==> src/rtl/mem_access_ctrl.sv <==
// Load/store sequencer between the core and a word-wide memory port.
// Realigns byte lanes, splits word-crossing accesses and faults the high region.
module mem_access_ctrl (
  input  logic        clk,
  input  logic        reset,
  input  logic        req_valid,
  output logic        req_ready,
  input  logic        req_we,
  input  logic [2:0]  req_size,
  input  logic [31:0] req_addr,
  input  logic [31:0] req_wdata,
  output logic        done,
  output logic        err,
  output logic [31:0] rdata,
  output logic        mem_req,
  output logic [31:0] mem_addr,
  output logic [3:0]  mem_wen,
  output logic [31:0] mem_wdata,
  input  logic [31:0] mem_rdata,
  input  logic        mem_ack
);

  typedef enum logic [1:0] {IDLE, ACC0, ACC1, DONE} state_t;

  state_t      state, state_n;
  logic        we_q;
  logic [2:0]  size_q;
  logic [31:0] addr_q, wdata_q, lo_q;

  logic        accept;
  logic        src_we;
  logic [2:0]  src_size;
  logic [31:0] src_addr, src_wdata;
  logic [1:0]  off;
  logic [2:0]  nbytes;
  logic [3:0]  byte_mask;
  logic [7:0]  mask8;
  logic [63:0] data64;
  logic        split, fault;
  logic [31:0] ld_lo, ld_raw, ld_ext;

  logic        mem_req_n, done_n, err_n;
  logic [31:0] mem_addr_n, mem_wdata_n, rdata_n;
  logic [3:0]  mem_wen_n;

  assign req_ready = (state == IDLE) && !reset;
  assign accept    = req_valid && req_ready;

  // In IDLE the live request drives the lane math so the first transaction
  // can be registered on the accept edge; afterwards the latched copy does.
  assign src_we    = (state == IDLE) ? req_we    : we_q;
  assign src_size  = (state == IDLE) ? req_size  : size_q;
  assign src_addr  = (state == IDLE) ? req_addr  : addr_q;
  assign src_wdata = (state == IDLE) ? req_wdata : wdata_q;

  always_comb begin
    case (src_size[2:1])
      2'b00:   begin nbytes = 3'd1; byte_mask = 4'b0001; end
      2'b01:   begin nbytes = 3'd2; byte_mask = 4'b0011; end
      default: begin nbytes = 3'd4; byte_mask = 4'b1111; end
    endcase
  end

  assign off    = src_addr[1:0];
  assign mask8  = {4'b0000, byte_mask} << off;
  assign data64 = {32'b0, src_wdata} << {off, 3'b000};
  assign split  = ({1'b0, off} + nbytes) > 3'd4;
  // With addr[31]=0 the second word only reaches the high region on a carry out of addr[30:2].
  assign fault  = (src_size[2:1] == 2'b11) || src_addr[31] || (split && (&src_addr[30:2]));

  assign ld_lo  = (state == ACC0) ? mem_rdata : lo_q;
  assign ld_raw = 32'({mem_rdata, ld_lo} >> {off, 3'b000});

  always_comb begin
    case (src_size[2:1])
      2'b00:   ld_ext = src_size[0] ? {24'b0, ld_raw[7:0]}  : {{24{ld_raw[7]}}, ld_raw[7:0]};
      2'b01:   ld_ext = src_size[0] ? {16'b0, ld_raw[15:0]} : {{16{ld_raw[15]}}, ld_raw[15:0]};
      default: ld_ext = ld_raw;
    endcase
  end

  // NOTE: sequential state uses non-blocking assignments so every flop samples pre-edge values.
  always_ff @(posedge clk) begin
    if (reset) state <= IDLE;
    else       state <= state_n;
  end

  always_comb begin
    state_n = state;
    case (state)
      IDLE:    if (accept)  state_n = fault ? DONE : ACC0;
      ACC0:    if (mem_ack) state_n = split ? ACC1 : DONE;
      ACC1:    if (mem_ack) state_n = DONE;
      DONE:                 state_n = IDLE;
      default:              state_n = IDLE;
    endcase
  end

  // NOTE: every output-next value is assigned a default first, so no path infers a latch.
  always_comb begin
    mem_req_n   = mem_req;
    mem_addr_n  = mem_addr;
    mem_wen_n   = mem_wen;
    mem_wdata_n = mem_wdata;
    done_n      = 1'b0;
    err_n       = 1'b0;
    rdata_n     = '0;
    case (state)
      IDLE: begin
        if (accept && fault) begin
          done_n = 1'b1;
          err_n  = 1'b1;
        end else if (accept) begin
          mem_req_n   = 1'b1;
          mem_addr_n  = {src_addr[31:2], 2'b00};
          mem_wen_n   = src_we ? mask8[3:0] : 4'b0000;
          mem_wdata_n = data64[31:0];
        end
      end
      ACC0, ACC1: begin
        if (mem_ack && state == ACC0 && split) begin
          mem_addr_n  = mem_addr + 32'd4;
          mem_wen_n   = src_we ? mask8[7:4] : 4'b0000;
          mem_wdata_n = data64[63:32];
        end else if (mem_ack) begin
          mem_req_n   = 1'b0;
          mem_addr_n  = '0;
          mem_wen_n   = 4'b0000;
          mem_wdata_n = '0;
          done_n      = 1'b1;
          rdata_n     = src_we ? 32'b0 : ld_ext;
        end
      end
      default: ;
    endcase
  end

  always_ff @(posedge clk) begin
    if (reset) begin
      mem_req   <= 1'b0;
      mem_addr  <= '0;
      mem_wen   <= 4'b0000;
      mem_wdata <= '0;
      done      <= 1'b0;
      err       <= 1'b0;
      rdata     <= '0;
    end else begin
      mem_req   <= mem_req_n;
      mem_addr  <= mem_addr_n;
      mem_wen   <= mem_wen_n;
      mem_wdata <= mem_wdata_n;
      done      <= done_n;
      err       <= err_n;
      rdata     <= rdata_n;
    end
  end

  // NOTE: request and low-word holding registers need no reset; they are only read after being loaded.
  always_ff @(posedge clk) begin
    if (accept) begin
      we_q    <= req_we;
      size_q  <= req_size;
      addr_q  <= req_addr;
      wdata_q <= req_wdata;
    end
    if (state == ACC0 && mem_ack) lo_q <= mem_rdata;
  end

endmodule

==> config.mk <==
export PLATFORM = asap7
export DESIGN_NAME = mem_access_ctrl
export DESIGN_NICKNAME = d
export VERILOG_FILES = /design/src/rtl/mem_access_ctrl.sv
export SDC_FILE = /design/constraint.sdc
export NUM_CORES = 1
export LEC_CHECK = 0
export BUFFER_PORTS_ARGS = -buffer_cell BUFx2_ASAP7_75t_R
export CAP_MARGIN = 20
export CELL_PAD_IN_SITES_DETAIL_PLACEMENT = 0
export CELL_PAD_IN_SITES_GLOBAL_PLACEMENT = 2
export CORE_MARGIN = 1
export CORE_UTILIZATION = 35
export CORNER = TC
export DETAILED_ROUTE_END_ITERATION = 12
export PLACE_DENSITY = 0.8
export SYNTH_ARGS = -nofsm -noshare
export SYNTH_HDL_FRONTEND = slang
export SYNTH_SLANG_ARGS = --single-unit
export TNS_END_PERCENT = 10
==> constraint.sdc <==
# times in ps, capacitances in fF
create_clock -name clk -period 610 [get_ports clk]
set_input_delay 122 -clock clk [delete_from_list [all_inputs] [get_ports clk]]
set_output_delay 122 -clock clk [all_outputs]
set_load 1 [all_outputs]
==> impl_metrics.toml, run 1 <==
[layout]
nNetsFinal = 1775
n_antenna_cell = 0
finish.instance_area_sq_um = 205.1
sequential_area_sq_um = 59.22
mostFrequentLayoutCells = "AO21x1_ASAP7_75t_R (239), BUFx2_ASAP7_75t_R (206), DFFHQNx1_ASAP7_75t_R (201)"
leading_cell_type_in_the_layout_fill_and_taps_excluded = "AO21x1_ASAP7_75t_R"
drive_above_1_share_pct = 36.27
multiInputGateArea_sq_um = 108.7
syn_to_final_growth_pct = 9.657
postLayoutCoreUtil_pct = 38.76
fill_cells = 2702

[cts]
tritoncts_clock_tree = "done"
worst_skew_pair.late_latency_ps = 85
htreeDepth = 1
clock-root-buffer = "BUFx8_ASAP7_75t_R"
clkSlewWorstSetupHoldPaths_ps = 17
cts_max_path_buffers = 3
hold_buffers = 0
tritoncts.num_buffers = 14
cts_resized = 0
clock_sinks = 203
post_cts.repair.setup_buffers = 0

[sta]
slew_headroom_pct = 31.52
finalSetupViolations = 0
period_share_pct = 82.53
maxClockFrequency_mhz = 1986
worst_slack_ps = 106.6
rsz0062_at_grt = "false"
fin_worst_skew_ps = 8.428
timing_hold_violations_final = 0
period_needed_ps = 503.4
fin_setup_tns_ps = 0
max_slew.worst_pin.slew_ps = 219.2
timing.final.max_slew_violations = 0
post_route_worst_hold_slack_ps = 58.62

[setup_path]
crit_type = "reg2reg"
critPathTopFamily = "simple AND/OR/NAND/NOR gates"
critPathMostFrequentCell = "BUFx3_ASAP7_75t_R"
cell_at_the_slowest_stage_of_the_critical_path = "BUFx3_ASAP7_75t_R"
critical_path.cell_chain = "BUFx6f > NAND3x1 > BUFx3 > AND2x2 > BUFx3 > AO21x1 > AND5x1 > OR4x1 > OA211x2"
critical_path.startpoint_type = "register"
worst-path-buf-inv = 3
setup.reg_to_reg.worst_slack_ps = 107
critical_path_peak_fanout = 53
worst_r2r_path_depth = 9
cp.required_ps = 680
worst_stage_delay_on_the_critical_path_ps = 63
rr_startpoint = "state[0]"
crit_arrival_ps = 573
timing.rr.end = "mem_wdata[15]"
end_kind = "register"

[power_and_ir_drop]
max-vdd-ir-drop_uv = 2214
power_leakage_nw = 169.8
power-per-cell-area_nw_per_um2 = 8722

[drt]
route.final.wire_length_mm = 5.760
dr_total_vias = 15460
post_drt_wl_per_cell_um = 3.115
drt-initial-drc-count = 436
post_drt_via_cell_ratio = 8.360
first_pass_iters = 4
ant_nets = 0
drcViolationCount = 0

[synthesis]
synth_comb_area_leader = "compound AO/OA/AOI/OAI gates"
synth_xor_area_share_pct = 0.2572
ys_ff_latch = 203
yosys.area_share.adder_pct = 0
yosysUniqueCellTypes = 42
post_synthesis_async_set_or_reset_flop_share_pct = 0
synth_warnings = 1
syn-mean-instance-area_sq_um = 0.1201
syn-cell-area_sq_um = 187.0
synthCells = 1557
synth.yosys.seq_area_share_pct = 31.65
synth_compound_area_share_pct = 36.28
synthFlopType = "DFFHQNx1_ASAP7_75t_R"
yosys.area_share.simple_pct = 21.57

[floorplanning]
dieHeight_um = 25.12
core_sq_um = 529.2
full_die_area_sq_um = 630.9
row_count = 85
floorplan.io_pins = 208
initial_utilization_pct = 35.35
fp.dieW_um = 25.12

[status]
outcome = "complete, no violations"

[global_route]
grt.overflow.total = 0
global_route_wire_length_before_repair_mm = 8.292
grt_most_used_layer = "M2"
grt_pass1_vias = 13460
globalRoutem4Util_pct = 3.572
grtUsagem3_pct = 19.55
grt_start_max_net_pins = 63
grt_util_all_layers_pct = 10.52
grtUsagem2_pct = 25.95

[place]
placed_area_sq_um = 199.5
detailed_place_hpwl_mm = 4.189
gp_congestion = 0.6047
place_ws_ps = 104.8
portBuffers = 205

[min_path]
hold_path.startpoint = "req_wdata[23]"
hold_class = "in2reg"
min_to = "wdata_q[23]"
cells_on_worst_hold_path = 2

[run]
max_cap_violations = 0
==> cell families (layout without fill, tap and decap cells) <==
group                     count (synthesis)  after routing
and+or+nand+nor                         430            430
buffers and inverters                   332            453
AOI/OAI and AO/OA                       588            588
DFF                                     203            203
xor gates and xnor gates                  3              3
other                                     1              2
==> layer usage <==
layer | wire length [um] | vias up | share of wire [%]
M7 | 0 | - | 0
M6 | 0 | 0 | 0
M5 | 177 | 0 | 3.1
M4 | 583 | 170 | 10
M3 | 2568 | 1009 | 45
M2 | 2430 | 8509 | 42
M1 | - | 5770 | -
==> Yosys cell counts, types with 2 or more instances <==
library cell | instances | area, sq um
AND2x2_ASAP7_75t_R | 66 | 5.774
AND3x1_ASAP7_75t_R | 54 | 4.724
AND4x1_ASAP7_75t_R | 26 | 2.654
AND5x1_ASAP7_75t_R | 12 | 1.400
AO21x1_ASAP7_75t_R | 239 | 20.91
AO221x1_ASAP7_75t_R | 22 | 3.208
AO222x2_ASAP7_75t_R | 4 | 0.6998
AO22x1_ASAP7_75t_R | 7 | 0.9185
AO32x1_ASAP7_75t_R | 14 | 1.633
AOI211x1_ASAP7_75t_R | 33 | 5.774
AOI21x1_ASAP7_75t_R | 11 | 1.283
AOI221x1_ASAP7_75t_R | 6 | 1.225
AOI22x1_ASAP7_75t_R | 12 | 1.750
BUFx2_ASAP7_75t_R | 129 | 9.404
BUFx3_ASAP7_75t_R | 11 | 0.9623
BUFx4f_ASAP7_75t_R | 2 | 0.2333
BUFx6f_ASAP7_75t_R | 2 | 0.2916
DFFHQNx1_ASAP7_75t_R | 203 | 59.19
INVx1_ASAP7_75t_R | 187 | 8.179
NAND2x1_ASAP7_75t_R | 68 | 5.949
NAND2x2_ASAP7_75t_R | 2 | 0.2916
NAND3x1_ASAP7_75t_R | 7 | 1.123
NOR2x1_ASAP7_75t_R | 77 | 6.736
NOR3x1_ASAP7_75t_R | 4 | 0.6415
OA211x2_ASAP7_75t_R | 102 | 11.90
OA21x2_ASAP7_75t_R | 74 | 7.552
OA222x2_ASAP7_75t_R | 5 | 0.8748
OA22x2_ASAP7_75t_R | 24 | 3.499
OA31x2_ASAP7_75t_R | 25 | 5.468
OAI21x1_ASAP7_75t_R | 10 | 1.166
OR2x2_ASAP7_75t_R | 31 | 2.712
OR3x1_ASAP7_75t_R | 33 | 2.887
OR4x1_ASAP7_75t_R | 32 | 3.266
OR4x2_ASAP7_75t_R | 2 | 0.2333
OR5x1_ASAP7_75t_R | 13 | 1.516
XNOR2x2_ASAP7_75t_R | 2 | 0.3208
==> stage by stage <==
| step | instances | power, mW |
|---|---|---|
| 6_report | 1849 | 1.789 |
| 5_1_grt | 1849 | 1.844 |
| 4_1_cts | 1849 | 1.789 |
| 3_5_place_dp | 1825 | 1.462 |
| 3_3_place_gp | 1825 | 1.460 |
| 2_1_floorplan | 1558 | 1.321 |
==> state kept, by name, summed over array words and instances (netlist names) <==
name / flops
addr_q: 32
done: 1
err: 1
lo_q: 32
mem_addr: 30
mem_req: 1
mem_wdata: 32
mem_wen: 4
rdata: 32
size_q: 3
state: 2
wdata_q: 32
we_q: 1
==> worst register-to-register path: stages (launching register included) <==
cell	delay (ps)
DFFHQNx2_ASAP7_75t_R	62
BUFx6f_ASAP7_75t_R	31
NAND3x1_ASAP7_75t_R	80
BUFx3_ASAP7_75t_R	63
AND2x2_ASAP7_75t_R	60
BUFx3_ASAP7_75t_R	56
AO21x1_ASAP7_75t_R	49
AND5x1_ASAP7_75t_R	45
OR4x1_ASAP7_75t_R	19
OA211x2_ASAP7_75t_R	26
==> power breakdown <==
group | switching (mW) | internal [mW]
logic | 0.423 | 0.391
clock network | 0.149 | 0.185
registers | 0.0744 | 0.567
total | 0.647 | 1.14
==> area by class of cell <==
class | count | share of cell area (%)
well taps | 170 | 2.417
repair buffers | 241 | 8.935
inverters | 188 | 4.016
clock inverters | 2 | 0.09241
tie cells | 2 | 0.04265
clock buffers | 22 | 2.637
flip-flops and latches | 203 | 28.87
multi-input cells | 1021 | 52.99
==> worst max path at each step <==
stage / from / to / cells after the start
2_1_floorplan: req_addr[0] / rdata[30] / 9
5_1_grt: state[0] / rdata[18] / 8
6_report: state[0] / mem_wdata[15] / 9
3_3_place_gp: reset / mem_addr[30] / 6
3_5_place_dp: reset / mem_addr[30] / 6
4_1_cts: state[1] / rdata[3] / 8
Power figures use the tool's default switching activity.
==> run 2, diff against run 1 <==
Settings changed: CORE_UTILIZATION 35 to 34, PLACE_DENSITY 0.8 to 0.81.
Clock period 610 ps to 425 ps, I/O delays scaled along.
==> run 2 against run 1 <==
  * Power increased by 47%
  * Via count increased by 1.2%
  * Sequential share of layout area decreased by 0.70 points
  * Design area increased by 2.5%
  * Register-to-register slack got worse by 96 ps
  * Utilization about the same
  * Combinational power increased by 51%
  * Final cell count increased by 2.4%
==> impl_metrics.toml, run 2 (synthesized netlist as in run 1, its figures left out) <==
[global_route]
grt_start_max_net_pins = 78
grt_pass1_vias = 13460
grt_util_all_layers_pct = 10.54
global_route_wire_length_before_repair_mm = 8.422
grt.overflow.total = 0

[sta]
timing_hold_violations_final = 0
slew_headroom_pct = 41.33
timing.final.max_slew_violations = 0
period_share_pct = 97.45
maxClockFrequency_mhz = 2414
fin_worst_skew_ps = 6.462
finalSetupViolations = 0
period_needed_ps = 414.2
fin_setup_tns_ps = 0
max_slew.worst_pin.slew_ps = 187.7
rsz0062_at_grt = "false"

[power_and_ir_drop]
max-vdd-ir-drop_uv = 3143
power-per-cell-area_nw_per_um2 = 12490
power_leakage_nw = 178.1

[place]
detailed_place_hpwl_mm = 4.394
portBuffers = 205
gp_congestion = 0.5951
post-place-cells = 1870

[drt]
dr_total_vias = 15640
post_drt_via_cell_ratio = 8.256
drcViolationCount = 0
drt-initial-drc-count = 410
post_drt_wl_per_cell_um = 3.119
ant_nets = 0
first_pass_iters = 4
route.final.wire_length_mm = 5.907

[floorplanning]
floorplan.io_pins = 208
fp.dieW_um = 25.46
initial_utilization_pct = 34.45
row_count = 86
core_sq_um = 542.9
dieHeight_um = 25.46
full_die_area_sq_um = 648.0

[cts]
worst_skew_pair.late_latency_ps = 83
hold_buffers = 0
htreeDepth = 1
cts_resized = 0
post_cts.repair.setup_buffers = 0
tritoncts_clock_tree = "done"
tritoncts.num_buffers = 14
clock_sinks = 203
clock-root-buffer = "BUFx8_ASAP7_75t_R"
clkSlewWorstSetupHoldPaths_ps = 18
cts_max_path_buffers = 3

[min_path]
hold_class = "in2reg"

[layout]
layout.cells.non_filler = 1894
drive_above_1_share_pct = 37.92
syn_to_final_growth_pct = 12.36
nNetsFinal = 1818
mostFrequentLayoutCells = "AO21x1_ASAP7_75t_R (239), BUFx2_ASAP7_75t_R (206), DFFHQNx1_ASAP7_75t_R (201)"
n_antenna_cell = 0
leading_cell_type_in_the_layout_fill_and_taps_excluded = "AO21x1_ASAP7_75t_R"
fill_cells = 2785

[setup_path]
crit_arrival_ps = 488
worst_stage_delay_on_the_critical_path_ps = 62
end_kind = "register"
crit_type = "reg2reg"
critical_path.startpoint_type = "register"
cell_at_the_slowest_stage_of_the_critical_path = "DFFHQNx2_ASAP7_75t_R"
cp.required_ps = 499
critical_path.cell_chain = "BUFx10 > NAND3x1 > AOI22x1 > AO22x1 > AND4x1 > BUFx3 > OR4x1 > OA211x2"
critical_path_peak_fanout = 53

[run]
max_cap_violations = 0

[status]
outcome = "complete, no violations"
[run 2: per-stage QoR]
step | power [mW] | hold WS, ps | utilization, % | setup WS (ps) | area [sq um]
4_1_cts | 2.625 | 17.78 | 38.71 | 17.63 | 210.2
6_report | 2.625 | 23.55 | 38.71 | 10.83 | 210.2
3_3_place_gp | 2.148 | 58.73 | 37.67 | 21.79 | 204.5
5_1_grt | 2.704 | 18.99 | 38.71 | 2.624 | 210.2
3_5_place_dp | 2.151 | 58.48 | 37.67 | 17.20 | 204.5
2_1_floorplan | 1.896 | 56.50 | - | 31.41 | 187.1
[run 2: worst paths after layout]
check	startpoint	endpoint	slack, ps	cells after the start
setup / recovery	state[0]	mem_addr[4]	11	8
hold / removal	req_wdata[23]	wdata_q[23]	24	2
setup reg to reg	state[0]	mem_addr[4]	11	8
hold reg to reg	mem_req	mem_req	59	1
[run 2: power breakdown]
group | switching, mW | internal, mW | leakage [nW]
Clock | 0.215 | 0.268 | 8.55
Combinational | 0.625 | 0.601 | 124
Sequential | 0.102 | 0.813 | 46.0
[run 2: cell type report]
type                    instances  area, sq um  area share (%)
clock inverters                 2       0.1895         0.09018
inverters                     188        8.238           3.920
tie cells                       2      0.08748         0.04162
well taps                     172        5.016           2.386
flip-flops and latches        203        59.22           28.18
repair buffers                284        23.26           11.06
multi-input cells            1021        108.7           51.72
clock buffers                  22        5.468           2.601
[run 2: metal layers]
| metal | global-route usage (%) | vias to the layer above | wire length [um] |
|---|---|---|---|
| M4 | 2.425 | 146 | 550 |
| M5 | 1.953 | 2 | 162 |
| M2 | 27.10 | 8642 | 2539 |
| M1 | - | 5856 | - |
| M3 | 19.86 | 991 | 2655 |
| M7 | 0 | - | 0 |
| M6 | 0 | 0 | 0 |
[run 2: worst max-delay path: cells and delay by family (launching register included)]
kind	cells	cell delay (ps)
AND/OR/NAND/NOR	3	126
AO/OA/AOI/OAI	3	127
buffers and inverters	2	68
flip-flops	1	62
==> run 3, diff against run 2 <==
Settings changed: CTS_BUF_LIST set to BUFx8_ASAP7_75t_R.
==> run 3 against run 2 <==
  * Largest power group unchanged
  * Sequential share of layout area decreased by 0.18 points
  * Register-to-register slack hardly changed
  * Final cell count increased by 1.3%
  * Worst setup slack lost 1.2 ps
  * Fmax down 0.29%
  * Power grew 1.3%
==> impl_metrics.toml, run 3 (synthesized netlist as in run 1, its figures left out) <==
[sta]
finalSetupViolations = 0
period_needed_ps = 415.4
fin_worst_skew_ps = 6.568
slew_headroom_pct = 46.05
max_slew.worst_pin.slew_ps = 172.7
fin_setup_tns_ps = 0
period_share_pct = 97.74
timing.final.max_slew_violations = 0
worst_slack_ps = 9.611
timing_hold_violations_final = 0
maxClockFrequency_mhz = 2407
rsz0062_at_grt = "false"

[power_and_ir_drop]
power-per-cell-area_nw_per_um2 = 12570
power_frac_clock_pct = 19.4
comb_power_share_pct = 46.2
power_leakage_nw = 178.8
power.net_switching_mw = 0.9507
max-vdd-ir-drop_uv = 2823
p_int_mw = 1.708
power_switching_share_pct = 35.76
power_frac_seq_pct = 34.5

[drt]
route.final.wire_length_mm = 5.942
route.layer.m2.wl_mm = 2.517
post_drt_via_cell_ratio = 8.245
first_pass_iters = 4
drcViolationCount = 0
m3RoutedLength_mm = 2.654
drt-initial-drc-count = 373
wl_m4_um = 575
post_drt_wl_per_cell_um = 3.098
dr_total_vias = 15810
ant_nets = 0

[setup_path]
critical_path.startpoint_type = "register"
critical_path.cell_chain = "BUFx10 > NAND3x1 > AOI22x1 > AO22x1 > NAND2x2 > AND5x1 > BUFx6f > OA31x2"
critPathTopFamily = "compound AO/OA/AOI/OAI gates"
worst_stage_delay_on_the_critical_path_ps = 62
crit_arrival_ps = 488
cell_at_the_slowest_stage_of_the_critical_path = "AO22x1_ASAP7_75t_R"
end_kind = "register"
cp.required_ps = 498
crit_type = "reg2reg"
critical_path_peak_fanout = 57
worst-path-buf-inv = 2

[min_path]
hold_class = "in2reg"

[global_route]
grt_start_max_net_pins = 78
global_route_wire_length_before_repair_mm = 8.476
grt_util_all_layers_pct = 10.60
grt.overflow.total = 0
grt_pass1_vias = 13590

[cts]
worst_skew_pair.late_latency_ps = 86
htreeDepth = 1
tritoncts_clock_tree = "done"
clock_sinks = 203
clkSlewWorstSetupHoldPaths_ps = 16
hold_buffers = 0
tritoncts.num_buffers = 27
clock-root-buffer = "BUFx8_ASAP7_75t_R"
cts_max_path_buffers = 3

[run]
max_cap_violations = 0

[status]
outcome = "complete, no violations"

[floorplanning]
full_die_area_sq_um = 648.0
fp.dieW_um = 25.46
core_sq_um = 542.9
initial_utilization_pct = 34.45
floorplan.io_pins = 208
row_count = 86
dieHeight_um = 25.46

[layout]
multiInputGateArea_sq_um = 108.7
postLayoutCoreUtil_pct = 38.96
drive_above_1_share_pct = 38.60
fill_cells = 2803
mostFrequentLayoutCells = "AO21x1_ASAP7_75t_R (239), BUFx2_ASAP7_75t_R (205), DFFHQNx1_ASAP7_75t_R (201)"
nNetsFinal = 1831
n_antenna_cell = 0
leading_cell_type_in_the_layout_fill_and_taps_excluded = "AO21x1_ASAP7_75t_R"
sequential_area_sq_um = 59.22
syn_to_final_growth_pct = 13.09

[place]
detailed_place_hpwl_mm = 4.394
place_ws_ps = 17.20
gp_congestion = 0.5951
portBuffers = 205
-- run 3: area by class of cell --
class / instances / area share [%]
Timing Repair Buffer: 284 / 10.99
Clock inverter: 12 / 0.3377
Inverter: 188 / 3.894
Tie cell: 2 / 0.04136
Multi-Input combinational cell: 1021 / 51.39
Tap cell: 172 / 2.371
Sequential cell: 203 / 28.00
Clock buffer: 36 / 2.978
-- run 3: final timing paths --
kind         cells past startpoint           from           to  slack, ps
min                              2  req_wdata[16]  wdata_q[16]         22
max reg2reg                      8       state[1]    rdata[20]         10
min reg2reg                      1        mem_req      mem_req         59
max                              8       state[1]    rdata[20]         10
-- run 3: layer usage --
metal | vias up | global-route usage, % | share of wire [%]
M5 | 2 | 2.165 | 3.3
M1 | 5893 | - | -
M6 | 0 | 0 | 0
M7 | - | 0 | 0
M3 | 1085 | 19.91 | 45
M2 | 8664 | 27.06 | 42
M4 | 169 | 2.580 | 9.7
-- run 3: power by group through the flow --
stage	combinational (mW)	sequential (mW)	clock, mW
2_1_floorplan	0.979	0.916	0
3_3_place_gp	1.21	0.934	0
3_5_place_dp	1.22	0.933	0
4_1_cts	1.22	0.915	0.520
5_1_grt	1.28	0.923	0.541
6_report	1.23	0.916	0.515
-- run 3: what timing repair did --
| item | in CTS | in global routing |
|---|---|---|
| setup endpoints to repair | 0 | 2 |
| gates resized for setup | 0 | 1 |
| setup buffers | 0 | 0 |
-- run 3: metrics by stage --
step | cell area (sq um) | instances | power [mW] | hold slack (ps)
4_1_cts | 211.5 | 1918 | 2.658 | 18.30
3_5_place_dp | 204.5 | 1870 | 2.151 | 58.48
5_1_grt | 211.5 | 1918 | 2.741 | 17.81
6_report | 211.5 | 1918 | 2.658 | 22.17
3_3_place_gp | 204.5 | 1870 | 2.148 | 58.73
2_1_floorplan | 187.1 | 1558 | 1.896 | 56.50
-- run 3: worst register-to-register path: stages, from the launching register on --
cell	delay (ps)
DFFHQNx2_ASAP7_75t_R	62
BUFx10_ASAP7_75t_R	36
NAND3x1_ASAP7_75t_R	70
AOI22x1_ASAP7_75t_R	31
AO22x1_ASAP7_75t_R	62
NAND2x2_ASAP7_75t_R	23
AND5x1_ASAP7_75t_R	45
BUFx6f_ASAP7_75t_R	29
OA31x2_ASAP7_75t_R	46
